==> src/rtl/mac_accumulator_if.sv <==
// Valid/ready bundle between the multiplier stream, the accumulator and its result consumer.
// The master modport is the stimulus/consumer side; the slave modport is the accumulator.
interface mac_accumulator_if #(
   parameter int unsigned PROD_W = 16,
   parameter int unsigned ACC_W  = 24,
   parameter int unsigned CNT_W  = 8
) ();
   logic              start;
   logic [CNT_W-1:0]  len;
   logic              in_valid;
   logic              in_ready;
   logic [PROD_W-1:0] product;
   logic              out_valid;
   logic              out_ready;
   logic [ACC_W-1:0]  acc_out;
   logic              overflow;
   logic              busy;

   modport master (
      output start, len, in_valid, product, out_ready,
      input  in_ready, out_valid, acc_out, overflow, busy
   );

   modport slave (
      input  start, len, in_valid, product, out_ready,
      output in_ready, out_valid, acc_out, overflow, busy
   );
endinterface

==> src/rtl/mac_accumulator.sv <==
// Accumulate stage of the MAC datapath: sums a programmed number of unsigned products
// into a wider register and presents the total on a valid/ready port with a sticky overflow.
module mac_accumulator #(
   parameter int unsigned PROD_W = 16,
   parameter int unsigned ACC_W  = 24,
   parameter int unsigned CNT_W  = 8
) (
   input logic              clk,
   input logic              rst,
   mac_accumulator_if.slave bus
);
   localparam int unsigned SUM_W = ACC_W + 1;

   typedef enum logic [1:0] {
      IDLE  = 2'd0,
      ACCUM = 2'd1,
      DONE  = 2'd2
   } state_e;

   state_e           state_q, state_d;
   logic [ACC_W-1:0] acc_q, acc_d;
   logic [CNT_W-1:0] remaining_q, remaining_d;
   logic             overflow_q, overflow_d;
   logic             in_ready_q, in_ready_d;
   logic             out_valid_q, out_valid_d;
   logic             busy_q, busy_d;

   logic             beat_c;
   logic [SUM_W-1:0] sum_c;

   // in_ready_q is only ever high in ACCUM, so it alone qualifies a beat
   assign beat_c = bus.in_valid & in_ready_q;
   assign sum_c  = {1'b0, acc_q} + SUM_W'(bus.product);

   // State register
   always_ff @(posedge clk) begin
      if (rst) state_q <= IDLE;
      else     state_q <= state_d;
   end

   // Next-state logic
   always_comb begin
      state_d = state_q;
      case (state_q)
         IDLE:    if (bus.start) state_d = (bus.len == '0) ? DONE : ACCUM;
         ACCUM:   if (beat_c && (remaining_q == CNT_W'(1))) state_d = DONE;
         DONE:    if (out_valid_q && bus.out_ready) state_d = IDLE;
         default: state_d = IDLE;
      endcase
   end

   // Datapath and output next values; handshake outputs follow the next state so they stay registered
   always_comb begin
      acc_d       = acc_q;
      overflow_d  = overflow_q;
      remaining_d = remaining_q;
      case (state_q)
         IDLE: begin
            if (bus.start) begin
               acc_d       = '0;
               overflow_d  = 1'b0;
               remaining_d = bus.len;
            end
         end
         ACCUM: begin
            if (beat_c) begin
               acc_d       = sum_c[ACC_W-1:0];
               overflow_d  = overflow_q | sum_c[ACC_W];
               remaining_d = remaining_q - CNT_W'(1);
            end
         end
         default: ;
      endcase
      in_ready_d  = (state_d == ACCUM);
      out_valid_d = (state_d == DONE);
      busy_d      = (state_d != IDLE);
   end

   // Datapath and output registers
   always_ff @(posedge clk) begin
      if (rst) begin
         acc_q       <= '0;
         overflow_q  <= 1'b0;
         remaining_q <= '0;
         in_ready_q  <= 1'b0;
         out_valid_q <= 1'b0;
         busy_q      <= 1'b0;
      end else begin
         acc_q       <= acc_d;
         overflow_q  <= overflow_d;
         remaining_q <= remaining_d;
         in_ready_q  <= in_ready_d;
         out_valid_q <= out_valid_d;
         busy_q      <= busy_d;
      end
   end

   assign bus.in_ready  = in_ready_q;
   assign bus.out_valid = out_valid_q;
   assign bus.acc_out   = acc_q;
   assign bus.overflow  = overflow_q;
   assign bus.busy      = busy_q;
endmodule

==> src/flat_wrapper.sv <==
// flat-port wrapper written by rule: the top's interface ports become plain ports
module mac_accumulator_flat 
#(
   parameter int unsigned PROD_W = 16,
   parameter int unsigned ACC_W  = 24,
   parameter int unsigned CNT_W  = 8
)
  (clk, rst, bus_start, bus_len, bus_in_valid, bus_product, bus_out_ready, bus_in_ready, bus_out_valid, bus_acc_out, bus_overflow, bus_busy);
  mac_accumulator_if #(.PROD_W(PROD_W), .ACC_W(ACC_W), .CNT_W(CNT_W)) bus_i ();
  input logic clk;
  input logic rst;
  input wire logic [$bits(bus_i.start)-1:0] bus_start;
  input wire logic [$bits(bus_i.len)-1:0] bus_len;
  input wire logic [$bits(bus_i.in_valid)-1:0] bus_in_valid;
  input wire logic [$bits(bus_i.product)-1:0] bus_product;
  input wire logic [$bits(bus_i.out_ready)-1:0] bus_out_ready;
  output wire logic [$bits(bus_i.in_ready)-1:0] bus_in_ready;
  output wire logic [$bits(bus_i.out_valid)-1:0] bus_out_valid;
  output wire logic [$bits(bus_i.acc_out)-1:0] bus_acc_out;
  output wire logic [$bits(bus_i.overflow)-1:0] bus_overflow;
  output wire logic [$bits(bus_i.busy)-1:0] bus_busy;
  assign bus_i.start = bus_start;
  assign bus_i.len = bus_len;
  assign bus_i.in_valid = bus_in_valid;
  assign bus_i.product = bus_product;
  assign bus_i.out_ready = bus_out_ready;
  assign bus_in_ready = bus_i.in_ready;
  assign bus_out_valid = bus_i.out_valid;
  assign bus_acc_out = bus_i.acc_out;
  assign bus_overflow = bus_i.overflow;
  assign bus_busy = bus_i.busy;
  mac_accumulator #(.PROD_W(PROD_W), .ACC_W(ACC_W), .CNT_W(CNT_W)) u_core (.clk(clk), .rst(rst), .bus(bus_i));
endmodule
==> config.mk <==
export PLATFORM = asap7
export DESIGN_NAME = mac_accumulator_flat
export DESIGN_NICKNAME = d
export VERILOG_FILES = /design/src/rtl/mac_accumulator_if.sv /design/src/rtl/mac_accumulator.sv /design/src/flat_wrapper.sv
export SDC_FILE = /design/constraint.sdc
export NUM_CORES = 1
export LEC_CHECK = 0
export ABC_AREA = 1
export BUFFER_PORTS_ARGS = -buffer_cell BUFx2_ASAP7_75t_R
export CORE_MARGIN = 1
export CORE_UTILIZATION = 45
export CORNER = BC
export CTS_CLUSTER_DIAMETER = 40
export DETAILED_ROUTE_END_ITERATION = 6
export HOLD_SLACK_MARGIN = 8.0
export PLACE_DENSITY = 0.73
export SETUP_SLACK_MARGIN = 50.0
export SLEW_MARGIN = 10
export SYNTH_ARGS = -nofsm -noshare
export SYNTH_HDL_FRONTEND = slang
export SYNTH_SLANG_ARGS = --single-unit
==> constraint.sdc <==
# times in ps, capacitances in fF
create_clock -name clk -period 250 [get_ports clk]
set_clock_uncertainty 10 [all_clocks]
set_input_delay 50 -clock clk [delete_from_list [all_inputs] [get_ports clk]]
set_output_delay 50 -clock clk [all_outputs]
set_load 1 [all_outputs]
### After elaboration in Yosys (flattened, before gate mapping)

Cells that the tools add are included.

* output and inout bits: 28
* input port bits: 29
* word-level logic and storage cells: 39
* register bits: 38

* muxes and demuxes: 14
* equal/unequal tests: 7
* add/sub/neg operators: 2
* bitwise logic cells: 2
* reductions and logical operators: 7

Operators by type and width (count)
* 24-bit two-way mux: 2
* 24-bit case mux with 2 select lines: 1
* 24-bit by 16-bit adder with 25-bit output: 1
* 8-bit two-way mux: 2
* 8-bit case mux with 2 select lines: 1
* 8-bit by 1-bit equality test with 1-bit output, second input constant: 1
* 8-bit logical NOT: 1
* 2-bit two-way mux: 4
* 8-bit by 1-bit subtractor with 8-bit output, second input constant: 1
* 2-bit case mux with 3 select lines: 1
* 2-bit by 1-bit equality test with 1-bit output, second input constant: 2
* 2-bit equality test, second input constant: 2
* 2-bit nonzero test: 2
* 3-bit AND reduction: 1
* 1-bit logical AND: 2
* 2-bit logical NOT: 1
* 1-bit two-way mux: 2
* 2-bit by 1-bit inequality test with 1-bit output, second input constant: 1
* 2-bit inequality test, second input constant: 1
* 1-bit case mux with 2 select lines: 1
* 1-bit bitwise AND: 1
* 1-bit bitwise OR: 1

### Longest topological paths before layout

Gate-level depths: netlist (run 1).

* depth after elaboration: 5
* mapped depth: 13
* mapped depth without buffers: 13

### Least setup slack after synthesis (run 1)

Ideal clock, no wire load.

* path kind: input to register
* from: input bus_product[0]
* to: register u_core.acc_q[10], in the netlist u_core.bus.acc_out[10]
* required time: 226.1 ps
* cell stages on the path: 11
* path buffers: 0
* arrival: 210.2 ps
* library setup time: 13.9 ps
* path slack: 15.9 ps
* cells stage by stage: NAND2x1 -> INVx1 -> FAx1 -> INVx1 -> NAND3x1 -> AOI21x1 -> NAND2x1 -> NAND2x1 -> AOI21x1 -> OAI21x1 -> AOI21x1

* word-level cells in the longest chain between the ends: 3

Ends and longest elaborated chain
* start: declaration: line flat_wrapper.sv:15 `input wire logic [$bits(bus_i.product)-1:0] bus_product;`
* 24-bit by 16-bit adder with 25-bit output: line mac_accumulator.sv:33 `assign sum_c = {1'b0, acc_q} + SUM_W'(bus.product);`
* 24-bit two-way mux: line mac_accumulator.sv:66 `if (beat_c) begin`
* 24-bit case mux with 2 select lines: line mac_accumulator.sv:57 `case (state_q)`
* end signal: assignment: line mac_accumulator.sv:82 `acc_q <= '0;`
* end signal: assignment: line mac_accumulator.sv:89 `acc_q <= acc_d;`
* end: declaration: line mac_accumulator.sv:21 `logic [ACC_W-1:0] acc_q, acc_d;`

Every way passes these cells. The select of a mux whose other input is x is not followed.
A chain may end at the register's enable or synchronous reset.

### Worst setup path after layout (run 1)

* from: register u_core.acc_q[0], in the netlist u_core.bus.acc_out[0]
* to: register u_core.acc_q[17], in the netlist u_core.bus.acc_out[17]

* word-level cells in the longest chain between the ends: 3

Ends and longest elaborated chain (line)
* 24-bit by 16-bit adder with 25-bit output: mac_accumulator.sv:33
* 24-bit two-way mux: mac_accumulator.sv:66
* 24-bit case mux with 2 select lines: mac_accumulator.sv:57

Every way passes these cells. The select of a mux whose other input is x is not followed.

==> impl_metrics.py, run 1 <==
metrics = {
    "floorplan": {
        "ios": 57,
        "initial_core_util": 0.461,
        "die_h_um": 12.4,
        "die_w_um": 12.4,
        "dieArea_um2": 155,
        "coreArea_um2": 106,
        "rows": 38,
    },
    "timing": {
        "final.period_utilization": 0.876,
        "setup_viol": 0,
        "finalSetupTns_ps": 0,
        "worstMarginPinSlew_ps": 59.4,
        "rsz0062_at_grt": "true",
        "relSlewSlack": 0.814,
        "report.final.slew_viol_count": 0,
        "period_needed_ps": 219,
        "hold_viol_final": 0,
        "fmax_mhz": 4570,
    },
    "layout": {
        "diodes": 0,
        "multi_input_area_um2": 34.7,
        "drive_gt1_frac": 0.391,
        "fillers": 625,
        "regArea_um2": 10.5,
        "area_growth_pct": 26.7,
        "fin_nets": 592,
        "fin_area_um2": 62.1,
    },
    "logic_synthesis": {
        "yosys_most_used_dff": "DFFHQNx1",
        "synth_xor_area_frac": 0.0625,
        "synth_seq_cells": 36,
        "synth-seq-area-share": 0.214,
        "yosysMostFrequentCell": "INVx1",
        "syn_avg_cell_area_um2": 0.109,
        "yosys_warnings": 1,
        "synth_compound_area_frac": 0.298,
        "netlist.top_cell.by_area": "DFFHQNx1",
        "synth_cell_types": 32,
        "synthesis.nets": 480,
        "async_reset_ff_frac": 0,
        "synth-simple-area-share": 0.325,
        "syn_area_um2": 49.0,
        "synthCells": 450,
        "synthTopCellsByArea": "DFFHQNx1, AOI21x1, NAND2x1",
        "synth_comb_area_leader": "simple AND/OR/NAND/NOR gates",
        "yosys.area_share.adder": 0.00417,
        "ys_top_cells_by_count": "INVx1, NAND2x1, AOI21x1",
        "synth_top_area_frac": 0.214,
    },
    "worst_hold_path": {
        "whs_path_depth": 4,
        "min_path_type": "in -> reg",
    },
    "drt": {
        "first_iter_violations": 27,
        "vias_per_cell": 6.18,
        "wl_m2_um": 387,
        "dr_wl_m3_um": 517,
        "wirelength_mm": 1.03,
        "routed.top_layer": "M5",
        "routed-wl-m4_um": 91,
        "drc": 0,
        "route.vias.total": 3951,
        "first_pass_iters": 3,
        "ant_nets": 0,
        "wl_per_cell_um": 1.61,
    },
    "worst_setup_path": {
        "cp_slowest_cell": "DFFHQNx1",
        "reg2reg_to": "u_core.bus.acc_out[17]",
        "cp-end-kind": "register",
        "crit_family": "simple AND/OR/NAND/NOR gates",
        "arrival_ps": 250,
        "cp_max_fo": 3,
        "r2r-start": "u_core.bus.acc_out[0]",
        "endpoint": "u_core.bus.acc_out[17]",
        "startpoint": "u_core.bus.acc_out[0]",
        "crit_chain": "INVx2, NAND2x2, INVx2, FAx1, INVx1, NAND3x1, BUFx3, NAND2x2, NAND2x1, AOI21x1, OAI21x1, NOR2x1, NOR2x1, NOR2x1",
        "worstSetupPathType": "reg -> reg",
        "reg2reg_slack_ps": 31,
        "required_ps": 281,
        "cpPeakStageDelay_ps": 42,
        "startpoint_type": "register",
        "cp_num_cells": 14,
        "r2r_cells": 14,
        "cp_num_buf_inv": 4,
        "cp_common_cell": "NOR2x1",
    },
    "pwr": {
        "power_density_nw_per_um2": 11000,
        "p_int_uw": 453,
        "pwr-share-comb": 0.358,
        "p_switching_uw": 232,
        "swShare": 0.339,
        "p_leak_uw": 0.0423,
        "pwr-share-seq": 0.356,
        "clock_power_share": 0.286,
        "vdd_drop_max_uv": 4120,
        "total_power_uw": 686,
    },
    "clocking": {
        "cts_sinks": 36,
        "clk_pin_slew_ps": 27,
        "hold_buffers": 0,
        "cts_tree": "done",
        "clockBufferDepth": 2,
        "htree_levels": 2,
        "clock-root-buffer": "BUFx2",
        "clock_latency_ps": 41,
        "cts_buffers": 5,
    },
    "global_routing": {
        "overflow": 0,
        "grtUsageTotal": 0.0847,
        "grt_max_degree": 17,
        "grt_pass1_vias": 3890,
        "grt_pass1_wl_mm": 1.72,
    },
    "place": {
        "placed_area_um2": 56.7,
        "place.gp.congestion": 0.549,
        "io_buffers": 56,
        "dp_hpwl_um": 803,
    },
    "job": {
        "cap_violations": 0,
    },
    "outcome": {
        "run_status": "finished clean",
    },
}
[stage by stage]
| stage | utilization | hold slack, ps | instances | setup WS (ps) |
|---|---|---|---|---|
| floorplan | - | 25.4 | 450 | 20.5 |
| global placement | 0.533 | 26.9 | 592 | 4.95 |
| detailed placement | 0.533 | 28.7 | 592 | 2.23 |
| CTS | 0.570 | 23.5 | 626 | 22.4 |
| global route | 0.583 | 24.0 | 639 | 20.8 |
| finish | 0.583 | 24.6 | 639 | 31.0 |
[routing by layer]
| layer | up-vias | GRT usage |
|---|---|---|
| M7 | - | 0 |
| M4 | 38 | 0.0224 |
| M6 | 0 | 0 |
| M2 | 2093 | 0.187 |
| M3 | 166 | 0.181 |
| M5 | 0 | 0.0188 |
| M1 | 1654 | - |
[cell type report]
| cell class | count | area share |
|---|---|---|
| multi-input cells | 318 | 0.559 |
| flip-flops and latches | 36 | 0.170 |
| repair buffers | 110 | 0.146 |
| inverters | 91 | 0.0724 |
| well taps | 76 | 0.0357 |
| clock buffers | 7 | 0.0167 |
| clock inverters | 1 | 0.00117 |
[flip-flops by register name, summed over array words and instances (netlist names)]
register / count
u_core.bus.overflow: 1
u_core.state_q: 1
u_core.bus.acc_out: 24
u_core.bus.busy: 1
u_core.remaining_q: 8
u_core.bus.in_ready: 1
[worst min-delay path, cell delays in order]
cell and delay, ps:
BUFx2 12, NOR2x1 8, AO21x1 12, AOI21x1 7
[kinds of logic after synthesis]
family	count (synthesis)
buffers and inverters	96
AO/OA/AOI/OAI	133
adder cells (fa/ha/maj)	1
XOR/XNOR	19
AND/OR/NAND/NOR	165
flip-flops	36
[cell usage in the layout, fill, tap and decap left out, drive strengths merged]
master,instances
OAI21,30
FA,1
AOI211,1
BUF,117
AOI22,1
OR3,1
NOR2,56
INV,92
XOR2,13
OR5,1
OA21,7
XNOR2,6
NAND3,7
AO21,31
AOI21,56
DFFHQN,36
OA211,4
AO22,2
AND3,7
NAND2,61
AO32,1
AND2,21
NOR3,2
OR4,4
AND4,5
[power by group through the flow]
stage                     Combinational (µW)  Clock, µW  Sequential, µW
after floorplan                          177          0             252
after global placement                   215          0             252
after detailed placement                 216          0             253
after CTS                                234        197             244
after global routing                     257        204             245
final                                    246        196             244
[timing repair]
item | CTS | global route
setup endpoints to repair | 28 | 31
pin swaps | 29 | 31
setup buffers | 26 | 13
cloned | 0 | 0
gates resized for setup | 9 | 9
endpoints found under the hold margin | 0 | 0
[worst min-delay path by stage]
stage                        startpoint                    end  slack (ps)
detailed placement  u_core.bus.overflow    u_core.bus.overflow          29
global placement    u_core.bus.overflow    u_core.bus.overflow          27
floorplan           u_core.bus.overflow    u_core.bus.overflow          25
global route                 bus_len[4]  u_core.remaining_q[4]          24
finish                       bus_len[7]  u_core.remaining_q[7]          25
CTS                          bus_len[7]  u_core.remaining_q[7]          23
Note: power is estimated with default switching activity, not from simulation.
==> run 2, diff against run 1 <==
--- a/config.mk
+++ b/config.mk
@@ -5,15 +5,16 @@
 export SDC_FILE = /design/constraint.sdc
 export NUM_CORES = 1
 export LEC_CHECK = 0
-export ABC_AREA = 1
+export ABC_AREA = 0
 export BUFFER_PORTS_ARGS = -buffer_cell BUFx2_ASAP7_75t_R
 export CORE_MARGIN = 1
 export CORE_UTILIZATION = 45
 export CORNER = BC
 export CTS_CLUSTER_DIAMETER = 40
 export DETAILED_ROUTE_END_ITERATION = 6
+export GPL_TIMING_DRIVEN = 0
 export HOLD_SLACK_MARGIN = 8.0
-export PLACE_DENSITY = 0.73
+export PLACE_DENSITY = 0.74
 export SETUP_SLACK_MARGIN = 50.0
 export SLEW_MARGIN = 10
 export SYNTH_ARGS = -nofsm -noshare
==> run 2 against run 1 <==
The run now ends with setup timing unresolved; combinational power down 20%; largest cell class unchanged; die area down 13%; clock-buffer cell count unchanged; final cell count down 21%.
==> impl_metrics.py, run 2 <==
metrics = {
    "drt": {
        "vias_per_cell": 6.97,
        "first_iter_violations": 81,
        "first_pass_iters": 4,
        "ant_nets": 0,
        "wl_per_cell_um": 1.83,
        "wirelength_um": 927,
        "drc": 0,
        "route.vias.total": 3529,
    },
    "global_routing": {
        "grt_max_degree": 13,
        "grtUsageTotal": 0.0845,
        "grt_pass1_vias": 3338,
        "overflow": 0,
        "grt_pass1_wl_mm": 1.52,
    },
    "layout": {
        "layout_commonest_cell": "BUFx2",
        "drive_gt1_frac": 0.475,
        "largest_register_ffs": 24,
        "area_growth_pct": 23.4,
        "fin_area_um2": 51.4,
        "diodes": 0,
        "mostFrequentLayoutCells": "BUFx2, INVx1, DFFHQNx1",
        "fin_nets": 465,
        "fillers": 511,
    },
    "worst_setup_path": {
        "required_ps": 273,
        "worstSetupPathType": "reg -> reg",
        "arrival_ps": 281,
        "startpoint_type": "register",
        "r2r-start": "u_core.bus.acc_out[0]",
        "reg2reg_to": "u_core.bus.acc_out[10]",
        "reg2reg_slack_ps": -9,
        "cp-end-kind": "register",
        "r2r_cells": 11,
        "cp_max_fo": 4,
    },
    "logic_synthesis": {
        "async_reset_ff_frac": 0,
        "synth_top_area_frac": 0.252,
        "syn_avg_cell_area_um2": 0.119,
        "netlist.top_cell.by_area": "DFFHQNx1",
        "synth-seq-area-share": 0.252,
        "syn_area_um2": 41.6,
        "yosysMostFrequentCell": "INVx1",
        "yosys_most_used_dff": "DFFHQNx1",
        "yosys_warnings": 1,
        "ys_top_cells_by_count": "INVx1, DFFHQNx1, AND2x2",
        "synthCells": 351,
        "synthesis.nets": 381,
        "synthTopCellsByArea": "DFFHQNx1, AND2x2, XNOR2x2",
        "synth_seq_cells": 36,
        "synth_cell_types": 40,
    },
    "clocking": {
        "cts_tree": "done",
        "clock_latency_ps": 40,
        "clockBufferDepth": 2,
        "hold_buffers": 0,
        "clk_pin_slew_ps": 28,
        "htree_levels": 2,
        "cts_buffers": 5,
        "cts_sinks": 36,
        "clock-root-buffer": "BUFx2",
    },
    "floorplan": {
        "initial_core_util": 0.461,
        "die_h_um": 11.6,
        "coreArea_um2": 90.3,
        "dieArea_um2": 135,
        "rows": 35,
        "die_w_um": 11.6,
        "ios": 57,
    },
    "place": {
        "place.gp.congestion": 0.533,
        "io_buffers": 56,
        "placed_area_um2": 48.2,
        "dp_hpwl_um": 717,
    },
    "pwr": {
        "clock_power_share": 0.303,
        "vdd_drop_max_uv": 3580,
        "pwr-share-seq": 0.385,
        "p_int_uw": 441,
        "p_switching_uw": 195,
        "total_power_uw": 636,
        "swShare": 0.307,
        "power_density_nw_per_um2": 12400,
        "p_leak_uw": 0.0360,
        "pwr-share-comb": 0.312,
    },
    "worst_hold_path": {
        "min_path_type": "in -> reg",
        "whs_path_depth": 3,
        "hold_path_end": "u_core.bus.acc_out[0]",
        "hold_start": "bus_product[0]",
    },
    "timing": {
        "period_needed_ps": 259,
        "report.final.slew_viol_count": 0,
        "whs_ps": 22.5,
        "setup_viol": 9,
        "relSlewSlack": 0.865,
        "setup_slack_ps": -8.51,
        "fmax_mhz": 3870,
        "finalSetupTns_ps": -36.9,
        "worstMarginPinSlew_ps": 43.1,
        "rsz0062_at_grt": "true",
        "hold_viol_final": 0,
        "final.period_utilization": 1.03,
    },
    "outcome": {
        "violations": "setup timing",
        "run_status": "finished, violations left",
    },
    "job": {
        "cap_violations": 0,
    },
}
[run 2: power by group through the flow]
stage / Sequential, µW / Combinational (µW) / Clock (µW)
final: 245 / 198 / 193
after CTS: 245 / 194 / 194
after global routing: 246 / 206 / 200
after global placement: 253 / 185 / 0
after detailed placement: 254 / 186 / 0
after floorplan: 252 / 148 / 0
[run 2: critical path: stages, from the launching register on]
cell and delay (ps):
DFFHQNx1 46, INVx2 8, AND2x4 15, FAx1 19
INVx1 9, MAJx2 20, MAJx2 22, AO22x2 24
NAND3x2 17, AND5x1 31, OR3x1 13, OA21x2 15
[run 2: area by class of cell]
type,instances,area [µm²],share of cell area
sequential,36,10.5,0.205
inverter,46,2.14,0.0417
timing repair buffer,77,6.04,0.118
clock buffer,7,1.04,0.0202
buffer,11,0.860,0.0168
clock inverter,1,0.0729,0.00142
tap,70,2.04,0.0398
multi-input combinational,258,28.6,0.557
[run 2: how the worst max path moves through the flow]
stage / endpoint / slack, ps / cells past startpoint / startpoint
2_1_floorplan: u_core.bus.acc_out[17] / -9 / 11 / u_core.bus.acc_out[0]
3_3_place_gp: u_core.bus.acc_out[17] / -35 / 11 / bus_product[0]
3_5_place_dp: u_core.bus.acc_out[17] / -37 / 11 / bus_product[0]
4_1_cts: u_core.bus.acc_out[17] / -5 / 11 / u_core.bus.acc_out[0]
5_1_grt: u_core.bus.acc_out[10] / -15 / 11 / u_core.bus.acc_out[0]
6_report: u_core.bus.acc_out[10] / -9 / 11 / u_core.bus.acc_out[0]
[run 2: routing by layer]
metal / GRT usage / vias to the layer above / wire, µm
M7: 0 / - / 0
M6: 0 / 0 / 0
M5: 0.0211 / 0 / 28
M4: 0.0266 / 32 / 86
M3: 0.177 / 204 / 467
M2: 0.185 / 1882 / 345
M1: - / 1411 / -
[run 2: repair_timing]
item                       CTS  global route
gates resized for setup      4             2
setup endpoints to repair   27            27
setup buffers               14             7
pin swaps                   17             9
[run 2: cell families (layout without fill, tap and decap cells)]
family                     count (synthesis)  after routing  share of synthesized area
AOI/OAI and AO/OA                        104            104                      0.291
xor gates and xnor gates                  23             23                     0.0897
adders and majority gates                  6              6                     0.0207
buffers and inverters                     57            142                     0.0708
DFF                                       36             36                      0.252
and+or+nand+nor                          125            125                      0.275
[run 2: through the flow]
stage                util  setup WS (ps)  std cells
global route        0.569          -14.5        506
finish              0.569          -8.51        506
CTS                 0.561          -4.70        499
detailed placement  0.533          -37.2        477
floorplan               -          -9.30        351
global placement    0.533          -35.5        477
==> run 3, diff against run 2 <==
--- a/config.mk
+++ b/config.mk
@@ -14,7 +14,7 @@
 export DETAILED_ROUTE_END_ITERATION = 6
 export GPL_TIMING_DRIVEN = 0
 export HOLD_SLACK_MARGIN = 8.0
-export PLACE_DENSITY = 0.74
+export PLACE_DENSITY = 0.76
 export SETUP_SLACK_MARGIN = 50.0
 export SLEW_MARGIN = 10
 export SYNTH_ARGS = -nofsm -noshare
==> constraint.sdc (replaced) <==
# times in ps, capacitances in fF
create_clock -name clk -period 230 [get_ports clk]
set_clock_uncertainty 10 [all_clocks]
set_input_delay 46 -clock clk [delete_from_list [all_inputs] [get_ports clk]]
set_output_delay 46 -clock clk [all_outputs]
set_load 1 [all_outputs]
==> run 3 against run 2 <==
The flow still finishes with violations (setup timing); wire length up 3.3%; clock power down 20%; via count up 0.82%; first-iteration DRC count down 1.2%; core utilization up 2.5 points; critical path depth unchanged; worst hold slack worse by 4.6 ps; sequential cell count unchanged; clock-buffer cell count unchanged; cell area up 4.4%; sequential share of layout area down 0.82 points.
==> impl_metrics.py, run 3 (synthesis gave the netlist of run 2 again) <==
metrics = {
    "global_routing": {
        "grtUsageTotal": 0.0856,
        "grt_pass1_wl_mm": 1.54,
        "overflow": 0,
        "grt_pass1_vias": 3379,
        "grt_max_degree": 12,
    },
    "layout": {
        "fillers": 480,
        "drive_gt1_frac": 0.517,
        "diodes": 0,
        "fin_area_um2": 53.6,
        "fin_util": 0.594,
        "area_growth_pct": 28.9,
        "fin_nets": 480,
        "layout_commonest_cell": "BUFx2",
        "largest_register_ffs": 24,
        "mostFrequentLayoutCells": "BUFx2, BUFx3, INVx1",
    },
    "place": {
        "dp_hpwl_um": 705,
        "io_buffers": 56,
        "place.gp.congestion": 0.532,
        "placed_area_um2": 48.4,
    },
    "worst_hold_path": {
        "min_path_type": "in -> reg",
        "hold_start": "bus_product[0]",
        "hold_path_end": "u_core.bus.acc_out[0]",
        "whs_path_depth": 3,
    },
    "drt": {
        "wirelength_um": 958,
        "drc": 0,
        "ant_nets": 0,
        "route.vias.total": 3558,
        "wl_per_cell_um": 1.84,
        "wl_m2_um": 363,
        "vias_per_cell": 6.83,
        "routed-wl-m4_um": 94,
        "first_iter_violations": 80,
        "dr_wl_m3_um": 472,
        "first_pass_iters": 4,
    },
    "worst_setup_path": {
        "cp_max_fo": 4,
        "cpPeakStageDelay_ps": 45,
        "reg2reg_slack_ps": -25,
        "r2r_cells": 11,
        "cp_slowest_cell": "DFFHQNx1",
        "crit_family": "simple AND/OR/NAND/NOR gates",
        "cp_common_cell": "MAJx2",
        "crit_chain": "INVx2, AND2x4, FAx1, INVx1, MAJx2, MAJx2, AO22x2, NAND3x2, AND5x1, OR3x1, OA21x2",
        "arrival_ps": 277,
        "worstSetupPathType": "reg -> reg",
        "cp_num_buf_inv": 2,
        "reg2reg_to": "u_core.bus.acc_out[10]",
        "required_ps": 252,
        "r2r-start": "u_core.bus.acc_out[0]",
        "cp-end-kind": "register",
        "startpoint_type": "register",
    },
    "timing": {
        "period_needed_ps": 255,
        "worstMarginPinSlew_ps": 45.4,
        "rsz0062_at_grt": "true",
        "relSlewSlack": 0.858,
        "final.period_utilization": 1.11,
        "setup_slack_ps": -25.2,
        "setup_viol": 18,
        "hold_viol_final": 0,
        "report.final.slew_viol_count": 0,
        "fmax_mhz": 3920,
    },
    "pwr": {
        "total_power_uw": 669,
        "vdd_drop_max_uv": 4010,
        "power_density_nw_per_um2": 12500,
        "p_leak_uw": 0.0389,
    },
    "floorplan": {
        "rows": 35,
        "die_h_um": 11.6,
        "ios": 57,
        "initial_core_util": 0.461,
        "coreArea_um2": 90.3,
        "dieArea_um2": 135,
        "die_w_um": 11.6,
    },
    "clocking": {
        "clockBufferDepth": 2,
        "cts_sinks": 36,
        "clk_pin_slew_ps": 27,
        "cts_buffers": 5,
        "cts_tree": "done",
        "clock-root-buffer": "BUFx2",
        "htree_levels": 2,
        "clock_latency_ps": 40,
    },
    "job": {
        "cap_violations": 0,
    },
    "outcome": {
        "run_status": "finished, violations left",
        "violations": "setup timing",
    },
}
run 3: changes by cell type in the layout (fill, tap and decap cells not counted), sizes merged:
cell / previous run / this run
BUF: 95 / 110
run 3: area by class of cell:
cell class	instances	area, µm²	area share
timing repair buffer	92	7.46	0.139
inverter	46	2.22	0.0413
sequential	36	10.6	0.197
clock inverter	1	0.0729	0.00136
tap	70	2.04	0.0381
clock buffer	7	0.671	0.0125
multi-input combinational	258	29.2	0.545
buffer	11	1.39	0.0258
run 3: worst reg2reg max path, stage delays in order (launching register included):
cell	delay, ps
DFFHQNx1	45
INVx2	8
AND2x4	15
FAx1	20
INVx1	9
MAJx2	20
MAJx2	23
AO22x2	25
NAND3x2	14
AND5x1	30
OR3x1	13
OA21x2	15
run 3: repair_timing:
action	CTS	global route
resized for setup	16	22
endpoints found under the setup margin	39	40
pin swaps	15	21
hold buffers	0	0
endpoints found under the hold margin	0	0
setup buffers	19	14
cloned	1	2
run 3: metrics by stage:
step	hold slack, ps	worst slack [ps]	instances	setup TNS [ps]
after floorplan	25.2	-29.3	351	-231
after global placement	26.4	-51.0	477	-555
after CTS	17.8	-25.6	505	-275
final	17.9	-25.2	521	-282
after detailed placement	26.5	-53.3	477	-590
after global routing	19.0	-32.4	521	-402
run 3: power by group:
group	switching, µW	internal (µW)	leakage [µW]	total [µW]
clock	87.2	66.7	0.000538	154
sequential	12.7	253	0.00611	266
combinational	117	132	0.0323	250
total	217	452	0.0389	669
run 3: worst max-delay path by stage:
stage                     startpoint                     end  slack, ps  depth (start not counted)
2_1_floorplan  u_core.bus.acc_out[0]  u_core.bus.acc_out[17]        -29                         11
3_3_place_gp          bus_product[0]  u_core.bus.acc_out[17]        -51                         11
3_5_place_dp          bus_product[0]  u_core.bus.acc_out[17]        -53                         11
4_1_cts        u_core.bus.acc_out[0]  u_core.bus.acc_out[18]        -26                         11
5_1_grt        u_core.bus.acc_out[0]  u_core.bus.acc_out[17]        -32                         11
6_report       u_core.bus.acc_out[0]  u_core.bus.acc_out[10]        -25                         11
run 3: metal layers:
metal,vias to the layer above,GRT usage,part of all wire
M7,-,0,0
M6,0,0,0
M5,0,0.0190,0.029
M4,32,0.0266,0.098
M3,193,0.179,0.49
M2,1890,0.190,0.38
M1,1443,-,-
